==> config.mk <==
export PLATFORM = ihp-sg13g2
export DESIGN_NAME = cnt169_seq
export DESIGN_NICKNAME = d
export VERILOG_FILES = /design/src/rtl/cnt169_pkg.sv /design/src/rtl/cnt169_seq.sv
export SDC_FILE = /design/constraint.sdc
export NUM_CORES = 1
export LEC_CHECK = 0
export ABC_CLOCK_PERIOD_IN_PS = 1000
export BUFFER_PORTS_ARGS = -buffer_cell sg13g2_buf_4
export CORE_AREA = 24 24 87 90
export DETAILED_ROUTE_END_ITERATION = 10
export DIE_AREA = 0 0 111 114
export GPL_TIMING_DRIVEN = 0
export PLACE_DENSITY = 0.67
export SYNTH_ARGS = -nofsm -noshare
export SYNTH_HDL_FRONTEND = slang
export SYNTH_SLANG_ARGS = --single-unit
==> constraint.sdc <==
create_clock -name CLK -period 1 [get_ports CLK]
set_input_delay 0 -clock CLK [delete_from_list [all_inputs] [get_ports CLK]]
set_output_delay 0 -clock CLK [all_outputs]
set_load 0.01 [all_outputs]
==> src/rtl/cnt169_pkg.sv <==
// Shared types and constants for the sn74169 counter sequencer.
package cnt169_pkg;

  localparam int CNT169_WIDTH   = 4;
  localparam int CNT169_LOOPS_W = 4;

  localparam logic CNT_UP = 1'b1;
  localparam logic CNT_DN = 1'b0;

  typedef enum logic [1:0] {
    ST_IDLE = 2'd0,
    ST_LOAD = 2'd1,
    ST_RUN  = 2'd2,
    ST_DONE = 2'd3
  } state_e;

endpackage

==> src/rtl/cnt169_seq.sv <==
// Job sequencer driving one sn74169 up/down counter (load, enables, direction).
// Optional step counter output STEPS is enabled by defining CNT169_STEPCOUNT_EN.
module cnt169_seq
  import cnt169_pkg::*;
#(
  parameter int WIDTH   = CNT169_WIDTH,
  parameter int LOOPS_W = CNT169_LOOPS_W
) (
  input  logic               CLK,
  input  logic               CLRB,
  input  logic               START,
  input  logic               STOP,
  input  logic               HOLD,
  input  logic [WIDTH-1:0]   PRESET,
  input  logic [WIDTH-1:0]   TERM,
  input  logic               DIR,
  input  logic [LOOPS_W-1:0] LOOPS,
  output logic               BUSY,
  output logic               DONE,
  output logic [WIDTH-1:0]   CNT_A,
  output logic               CNT_LOADB,
  output logic               CNT_ENPB,
  output logic               CNT_ENTB,
  output logic               CNT_UDB,
  input  logic [WIDTH-1:0]   CNT_Q
`ifdef CNT169_STEPCOUNT_EN
  ,
  output logic [WIDTH+LOOPS_W-1:0] STEPS
`endif
);

  state_e               state_q, state_d;
  logic [WIDTH-1:0]     preset_q, preset_d;
  logic [WIDTH-1:0]     term_q, term_d;
  logic                 dir_q, dir_d;
  logic [LOOPS_W-1:0]   loops_q, loops_d;
  logic                 en_b_s;
  logic                 accept_s;
  logic                 at_term_s;

  // Next-state, job latching and the Mealy counter enable
  always_comb begin
    state_d  = state_q;
    preset_d = preset_q;
    term_d   = term_q;
    dir_d    = dir_q;
    loops_d  = loops_q;
    accept_s = 1'b0;

    at_term_s = (CNT_Q == term_q);
    en_b_s    = ~((state_q == ST_RUN) && !STOP && !HOLD && !at_term_s);

    case (state_q)
      ST_IDLE: begin
        if (START && !STOP) begin
          accept_s = 1'b1;
          preset_d = PRESET;
          term_d   = TERM;
          dir_d    = DIR;
          loops_d  = LOOPS;
          state_d  = ST_LOAD;
        end else begin
          state_d = ST_IDLE;
        end
      end
      ST_LOAD: begin
        if (STOP) begin
          state_d = ST_IDLE;
        end else if (HOLD) begin
          state_d = ST_LOAD;
        end else begin
          state_d = ST_RUN;
        end
      end
      ST_RUN: begin
        if (STOP) begin
          state_d = ST_IDLE;
        end else if (HOLD || !at_term_s) begin
          state_d = ST_RUN;
        end else if (loops_q == {LOOPS_W{1'b0}}) begin
          state_d = ST_DONE;
        end else begin
          // Another pass: reload the preset and burn one repeat
          loops_d = loops_q - {{(LOOPS_W-1){1'b0}}, 1'b1};
          state_d = ST_LOAD;
        end
      end
      ST_DONE: begin
        state_d = ST_IDLE;
      end
      default: begin
        state_d = ST_IDLE;
      end
    endcase
  end

  // State and latched job registers
  always_ff @(posedge CLK) begin
    if (!CLRB) begin
      state_q  <= ST_IDLE;
      preset_q <= {WIDTH{1'b0}};
      term_q   <= {WIDTH{1'b0}};
      dir_q    <= CNT_UP;
      loops_q  <= {LOOPS_W{1'b0}};
    end else begin
      state_q  <= state_d;
      preset_q <= preset_d;
      term_q   <= term_d;
      dir_q    <= dir_d;
      loops_q  <= loops_d;
    end
  end

`ifdef CNT169_STEPCOUNT_EN
  logic [WIDTH+LOOPS_W-1:0] steps_q, steps_d;

  // Saturating count of edges on which the counter was enabled
  always_comb begin
    steps_d = steps_q;
    if (accept_s) begin
      steps_d = {(WIDTH+LOOPS_W){1'b0}};
    end else if (!en_b_s && (steps_q != {(WIDTH+LOOPS_W){1'b1}})) begin
      steps_d = steps_q + {{(WIDTH+LOOPS_W-1){1'b0}}, 1'b1};
    end else begin
      steps_d = steps_q;
    end
  end

  // Step counter register
  always_ff @(posedge CLK) begin
    if (!CLRB) begin
      steps_q <= {(WIDTH+LOOPS_W){1'b0}};
    end else begin
      steps_q <= steps_d;
    end
  end

  assign STEPS = steps_q;
`endif

  assign BUSY      = (state_q == ST_LOAD) || (state_q == ST_RUN);
  assign DONE      = (state_q == ST_DONE);
  assign CNT_LOADB = (state_q != ST_LOAD);
  assign CNT_A     = preset_q;
  assign CNT_UDB   = dir_q;
  assign CNT_ENPB  = en_b_s;
  assign CNT_ENTB  = en_b_s;

endmodule

# After elaboration in Yosys (flattened, before gate mapping)
# Index checks and enable logic that the tools add are counted.
# totals
reg_bits,15
input_bits,22
out_inout_bits,10
wordCells,42
# op_classes
addsub,1
n_eq_ne,9
muxes,12
bitwise,1
n_reduce_logical,14
# op_table
cell,count
two-way mux 4 bit,4
two-way mux 2 bit,5
inequality test 2 bit (second input constant),4
one-hot mux 2 bit (4 select lines),1
one-hot mux 4 bit (2 select lines),1
AND reduction 5 bit,1
equality test 2 bit (second input constant),2
equality test 4 bit,1
logical AND 1 bit,4
logical NOT 4 bit,1
subtractor 4 x 1 -> 4 bit (second input constant),1
logical NOT 1 bit,3
equality test 2 x 1 -> 1 bit (second input constant),1
logical NOT 2 bit,1
logical OR 1 bit,2
inequality test 2 x 1 -> 1 bit (second input constant),1
AND reduction 2 bit,1
nonzero test 2 bit,1
two-way mux 1 bit,1
NOT 1 bit,1

# Depth between registers and ports, before layout
# Gate-level depths: netlist of run 1.
# depth
depth_word,6
ltp_mapped,6
depth_no_buf,5

# Least setup slack after synthesis of run 1
# OpenSTA, ideal clock, no wires.
# synth_path
kind,reg-to-reg
start,register term_q[3]
end,register loops_q[1]
setup_time_ns,0.117
arrival_ns,0.880
required_time_ns,0.883
slack_ns,0.003
path_stages_with_launch,6
n_path_buf,0
synth_period_minus_slack_ns,0.997
cell_sequence,dfrbpq_1 > xor2_1 > nor4_2 > and4_2 > or2_1 > a21o_1
# synth_via
elab_chain_len,5
# synth_lines
item,line,rtl
start: declaration,cnt169_seq.sv:34,"logic [WIDTH-1:0] term_q, term_d;"
start signal: assignment,cnt169_seq.sv:102,term_q <= {WIDTH{1'b0}};
start signal: assignment,cnt169_seq.sv:108,term_q <= term_d;
equality test 4 bit,cnt169_seq.sv:50,at_term_s = (CNT_Q == term_q);
logical NOT 1 bit,cnt169_seq.sv:78,end else if (HOLD || !at_term_s) begin
logical OR 1 bit,cnt169_seq.sv:78,
inequality test 2 bit (no source line),-,
AND reduction 5 bit (no source line),-,
end signal: assignment,cnt169_seq.sv:104,loops_q <= {LOOPS_W{1'b0}};
end signal: assignment,cnt169_seq.sv:110,loops_q <= loops_d;
end: declaration,cnt169_seq.sv:36,"logic [LOOPS_W-1:0] loops_q, loops_d;"
# No other way between the ends.
# A chain may end at the register's enable or synchronous reset.

# Worst setup path after layout of run 1
# layout_path
start,register term_q[0]
end,register loops_q[2]
# Same word-level chain as after synthesis.

==> summary.md, run 1 <==
| Metric | Value |
|---|---|
| CP Data Arrival Time | approximately 1100 ps |
| CP max FO | 5 |
| H-tree Lvls | 2 |
| Setup TNS | -164 ps |
| Max cap viols | 0 |
| DRT Pass-1 Iters | 4 |
| Worst EP required | roughly 1100 ps |
| Synthesized instance count | about 100 |
| Synth cell types | 20 |
| Clock latency at the later pin of the worst-skew pair | around 180 ps |
| Rel. slew slack | slightly above 90% |
| CTS buffer count | 5 |
| Synthesized area per cell | around 15 um^2 |
| Critical Path, Cell by Cell | xor2_1, nor4_2, and4_2, or2_1, a21o_1 |
| Final HPWL DP | ~3 mm |
| Via count | around 900 |
| RSZ-0062 raised after global routing | true |
| Setup-failing EPs final | 4 |
| Critical-path top delay cell | and4_2 |
| Gpl congestion | 0.539 |
| Max Clock Skew | ~4.4 ps |
| Failing checks | setup timing |
| Leak Pwr | 104 nW |
| HP Class | in2reg |
| WL per Instance | 21.9 um |
| Antenna-violating nets left | 0 |
| Run status | complete, but fails checks |
| DR iter-0 viols | slightly below 100 |
| Clock Root Buffer | buf_2 |
| Final Cycle Share | 106% |
| DRC | 0 |
| Final WL | about 3.8 mm |
| Crit Path Class | reg2reg |
| Overflow left after global routing | 0 |
| Row Count | 16 |
| CTS tree | done |
| Most common cell after layout, fill and taps aside | buf_4 |
| Area growth from synthesis to layout | 58.9% |
| Initial antenna violation count | 0 |
| Port Buffers | 31 |
| Initial core utilization | around two fifths |
| Worst-Margin Slew | roughly 210 ps |
| Max-slew violations | 0 |
| Ratio of cells with drive above 1 in the final layout | between 20% and 30% |
| Io pins | 32 |
| Final WS setup | -60.8 ps |
| GRT Util Overall | roughly 4.4% |
| Max VDD drop | 3.57 mV |
| Startpoint types | flip-flop |
| Tap cells | 0 |
| Final hold viol count | 0 |
| Final nets | 197 |
| Critical path buffers and inverters | 0 |
| Cell Pwr Density | 533 nW/um^2 |
| Fmax | 943 MHz |
| Multi-input gate area | 719 um^2 |
| Clock period minus worst slack | roughly 1100 ps |
| Post-place setup slack | -167 ps |
| Top Family by Delay on Critical Path | simple AND/OR/NAND/NOR gates |
| Antenna cells | 0 |
| Pin count of the biggest net entering global routing | 9 |
| Crit. End Element | flip-flop |
| Core Region | around 3800 um^2 |
| Longest Clk Path Bufs | 2 |
| Sink Count | 15 |
| Die area | approximately 13000 um^2 |
| Vias in the first global route | ~900 |
| Die H | 114 um |
| Register bit total from synthesis | 15 |
| Most frequent cells in the layout | buf_4 (33), nand2_1 (25), tiehi (15), a21oi_1 (15), dlygate4sd3_1 (12) |
| Clock transition at path regs | roughly 50 ps |
| Max-fanout violation count | 0 |
| Vias per cell | roughly 5.2 |
| Yosys warns | 1 |
| First-pass GRT wire length | 5.81 mm |
| Seq/Total Area, Yosys | roughly half |
| Die W | 111 um |
| Layout fillers | just under 200 |
| Synthesized area | between 1500 and 2000 um^2 |
| Slowest stage delay, CP | 250 ps |
| Storage cell area | between 700 and 800 um^2 |
[cells in the mapped netlist (all sizes together)]
library cell / n / area, um^2
a21o: 2 / 25.4
a21oi: 15 / 136
a221oi: 2 / 29.0
a22oi: 1 / 10.8
and2: 1 / 9.07
and4: 1 / 16.3
buf: 4 / 29.0
dfrbpq: 15 / 735
inv: 6 / 32.7
nand2: 25 / 181
nand2b: 3 / 27.2
nand3: 7 / 63.5
nand3b: 1 / 12.7
nor2: 4 / 29.0
nor2b: 2 / 18.1
nor3: 4 / 36.3
nor4: 2 / 43.5
or2: 2 / 18.1
tiehi: 1 / 7.26
xor2: 4 / 58.1
[metal layers]
metal | up-vias | wire [um] | track usage (%)
Metal2 | 383 | 1960 | 11.4
Metal1 | 485 | - | -
Metal5 | - | 0 | 0
Metal4 | 0 | 159 | 0
Metal3 | 34 | 1690 | 6.79
[worst paths after layout]
| path | start | to | slack [ps] | cells past startpoint |
|---|---|---|---|---|
| worst min register to register | CNT_A[3]$_SDFFE_PN0P_ | CNT_A[3]$_SDFFE_PN0P_ | 310 | 2 |
| worst min-delay path | CLRB | loops_q[3]$_SDFFE_PN0P_ | 10 | 3 |
| worst max register to register | term_q[0]$_SDFFE_PN0P_ | loops_q[2]$_SDFFE_PN0P_ | -60 | 5 |
| worst max-delay path | term_q[0]$_SDFFE_PN0P_ | loops_q[2]$_SDFFE_PN0P_ | -60 | 5 |
[cell families (layout without fill, tap and decap cells)]
logic type | after synthesis | count (layout) | synth area share, %
other | 1 | 15 | 0.478
flip-flops | 15 | 15 | 48.4
AND/OR/NAND/NOR | 52 | 52 | 30.0
buffers and inverters | 10 | 68 | 4.06
AO/OA/AOI/OAI | 20 | 20 | 13.3
XOR/XNOR | 4 | 4 | 3.82
[tightest hold or removal path, cell delays in order]
cell and delay (ps):
buf_4 70, nand3_1 40, nand2b_1 50
[registers in the layout, summed over array words and instances (netlist names)]
register,count
CNT_A,4
loops_q,4
term_q,4
state_q,2
CNT_UDB,1
[per-stage QoR]
| stage | std cells | total power (W) | util, % | hold slack (ps) | instance area, um^2 |
|---|---|---|---|---|---|
| after floorplan | 116 | 0.000928 | - | 58.7 | 1620 |
| after global placement | 147 | 0.00101 | 54.4 | 159 | 2070 |
| after detailed placement | 150 | 0.00102 | 55.0 | 157 | 2090 |
| after CTS | 171 | 0.00129 | 62.1 | 2.34 | 2360 |
| after global routing | 174 | 0.00134 | 63.5 | 7.24 | 2410 |
| final | 174 | 0.00129 | 63.5 | 9.55 | 2410 |
[area by class of cell]
type	count	share of cell area (%)
flip-flops and latches	15	30.9
repair buffers	53	30.4
multi-input cells	76	29.8
tie cells	15	4.51
clock buffers	5	1.88
inverters	6	1.35
plain buffers	3	0.977
clock inverters	1	0.226
[report_power, final]
| group | switching, W | total (W) | internal [W] |
|---|---|---|---|
| sequential | 0.0000119 | 0.000854 | 0.000842 |
| clock | 0.000136 | 0.000238 | 0.000102 |
| combinational | 0.0000799 | 0.000196 | 0.000116 |
[repair_timing]
action	4_1_cts	5_1_grt
setup buffers	5	2
pin swaps	6	4
hold buffers	11	1
setup endpoints to repair	13	15
hold endpoints to repair	11	1
resized for setup	4	8
No activity file was read; power rests on OpenSTA's default activity.
==> run 2, diff against run 1 <==
--- a/config.mk
+++ b/config.mk
@@ -12,6 +12,7 @@
 export DIE_AREA = 0 0 111 114
 export GPL_TIMING_DRIVEN = 0
 export PLACE_DENSITY = 0.67
+export RECOVER_POWER = 50
 export SYNTH_ARGS = -nofsm -noshare
 export SYNTH_HDL_FRONTEND = slang
 export SYNTH_SLANG_ARGS = --single-unit
==> run 2 against run 1 <==
  * The run still ends with setup timing unresolved
  * Critical path depth stayed put
  * Setup slack better by 5.2 ps
  * Final area is 1.9% lower
  * Critical path type unchanged
  * Critical endpoint unchanged
  * Largest cell class is now flip-flops and latches
==> summary.md, run 2 (same netlist as run 1, synthesis figures left out) <==
| Metric | Value |
|---|---|
| Most frequent cells in the layout | buf_4 (27), nand2_1 (25), buf_1 (16) |
| Die H | 114 um (unchanged) |
| Clock transition at path regs | 50 ps (about the same) |
| H-tree Lvls | 2 (unchanged) |
| Io pins | 32 (unchanged) |
| Worst R2R Start | term_q[0]$_SDFFE_PN0P_ |
| Tap cells | 0 (unchanged) |
| Hold slack final | 9.04 ps (-0.506 ps) |
| Overflow left after global routing | 0 (unchanged) |
| Post-place setup slack | -167 ps (unchanged) |
| DRT Pass-1 Iters | 4 (unchanged) |
| Row Count | 16 (unchanged) |
| Clock Root Buffer | buf_2 |
| Antenna-violating nets left | 0 (unchanged) |
| Setup-failing EPs final | 4 (unchanged) |
| Vias in the first global route | 901 (unchanged) |
| Port Buffers | 31 (unchanged) |
| Most common cell after layout, fill and taps aside | buf_4 |
| WL per Instance | 22.0 um (+0.47%) |
| Startpoint types | flip-flop |
| Crit. End Element | flip-flop |
| Initial antenna violation count | 0 (unchanged) |
| Max cap viols | 0 (unchanged) |
| Sink Count | 15 (unchanged) |
| RSZ-0062 raised after global routing | true |
| Run status | complete, but fails checks |
| Post-route cell area | 2370 um^2 (-1.9%) |
| Max Clock Skew | 4.85 ps (+0.428 ps) |
| GRT Util Overall | 4.40% (unchanged) |
| Global routing usage on Metal4 | 0% (unchanged) |
| Global route hottest layer | Metal2 |
| CP endpoint | loops_q[2]$_SDFFE_PN0P_ |
| Final nets | 197 (unchanged) |
| HP Class | in2reg |
| Worst EP required | 1070 ps (about the same) |
| CP Data Arrival Time | 1120 ps (about the same) |
| Pin count of the biggest net entering global routing | 9 (unchanged) |
| Worst Reg-to-Reg Cells | 5 (unchanged) |
| Max VDD drop | 3.85 mV (+7.8%) |
| Rel. slew slack | 91.3% (-0.17 points) |
| Placed insts | 150 (unchanged) |
| Placed cell area | 2090 um^2 (unchanged) |
| Initial core utilization | 39.9% (unchanged) |
| Failing checks | setup timing |
| Die W | 111 um (unchanged) |
| Final Cycle Share | 106% (-0.52 points) |
| Worst reg2reg endpoint | loops_q[2]$_SDFFE_PN0P_ |
| Final Non-Filler Cells | 174 (unchanged) |
| Metal2 usage | 11.4% (unchanged) |
| Longest Clk Path Bufs | 2 (unchanged) |
| CTS buffer count | 5 (unchanged) |
| First-pass GRT wire length | 5.81 mm (unchanged) |
| DR iter-0 viols | 77 (-21%) |
| Via count | 904 (+0.22%) |
| Final HPWL DP | 3.00 mm (unchanged) |
| Cell Pwr Density | 540 nW/um^2 (+1.3%) |
| CTS tree | done |
| Gpl congestion | 0.539 (unchanged) |
| Final hold viol count | 0 (unchanged) |
| Vias per cell | 5.20 (+0.22%) |
| CP max FO | 5 (unchanged) |
| Final WS setup | -55.5 ps (+5.20 ps) |
| Max-fanout violation count | 0 (unchanged) |
| Register-to-register setup slack | -60 ps (about the same) |
| Leak Pwr | 105 nW (+1.2%) |
| Final WL | 3.82 mm (+0.47%) |
| Clock latency at the later pin of the worst-skew pair | 180 ps (about the same) |
| Clock period minus worst slack | 1060 ps (-5.20 ps) |
| Die area | 12700 um^2 (unchanged) |
| Antenna cells | 0 (unchanged) |
| Max-slew violations | 0 (unchanged) |
| Ratio of cells with drive above 1 in the final layout | 24.1% (-4.0 points) |
| Metal3 usage | 6.79% (unchanged) |
| Fmax | 947 MHz (+0.49%) |
| CP startpoint | term_q[0]$_SDFFE_PN0P_ |
| Worst-Margin Slew | 218 ps (+4.29 ps) |
| DRC | 0 (unchanged) |
| Crit Path Class | reg2reg |
| Area growth from synthesis to layout | 55.9% |
| Layout Utilization | 62.3% (-1.2 points) |
| Core Region | 3800 um^2 (unchanged) |
==> run 2: changes by cell type in the layout (fill, tap and decap cells not counted) <==
cell      previous run  this run
buf_1               10        16
buf_4               33        27
dfrbpq_1             9        10
dfrbpq_2             6         5
==> run 2: repair_timing <==
action | in CTS | in global routing
hold buffers | 11 | 1
hold endpoints to repair | 11 | 1
resized for setup | 4 | 8
setup buffers | 5 | 2
pin swaps | 6 | 4
setup endpoints to repair | 13 | 15
==> run 2: critical path, cell delays in order, from the launching register on <==
cell,delay [ps]
dfrbpq_2,190
xor2_1,110
nor4_2,190
and4_2,240
or2_1,100
a21o_1,100
==> run 2: worst min path at each step <==
stage / from / to / slack (ps) / cells after the start
2_1_floorplan: STOP / state_q[1]$_SDFF_PN0_ / 60 / 1
3_3_place_gp: STOP / state_q[1]$_SDFF_PN0_ / 160 / 2
3_5_place_dp: STOP / state_q[1]$_SDFF_PN0_ / 160 / 2
4_1_cts: DIR / CNT_UDB$_SDFFE_PN1P_ / 2 / 3
5_1_grt: CLRB / loops_q[3]$_SDFFE_PN0P_ / 7 / 3
6_report: CLRB / loops_q[3]$_SDFFE_PN0P_ / 9 / 3
==> run 2: power by group <==
group	internal [W]	switching, W
sequential	0.000841	0.0000115
combinational	0.000109	0.0000801
clock	0.000102	0.000136
total	0.00105	0.000227
==> run 2: layout make-up <==
cell class | count | area (um^2)
multi-input combinational | 76 | 719
clock inverter | 1 | 5.44
buffer | 3 | 23.6
sequential | 15 | 744
timing repair buffer | 53 | 689
tie | 15 | 109
fill | 204 | 1440
clock buffer | 5 | 45.4
inverter | 6 | 32.7
==> run 2: metal layers <==
layer / vias to the layer above / wire length, um
Metal2: 393 / 2030
Metal1: 485 / -
Metal3: 26 / 1690
Metal4: 0 / 98
Metal5: - / 0
==> run 2: stage by stage <==
stage | setup TNS (ps) | total power [W]
CTS | -264 | 0.00129
finish | -146 | 0.00128
floorplan | 0 | 0.000928
detailed placement | -1350 | 0.00102
global route | -568 | 0.00134
global placement | -513 | 0.00101
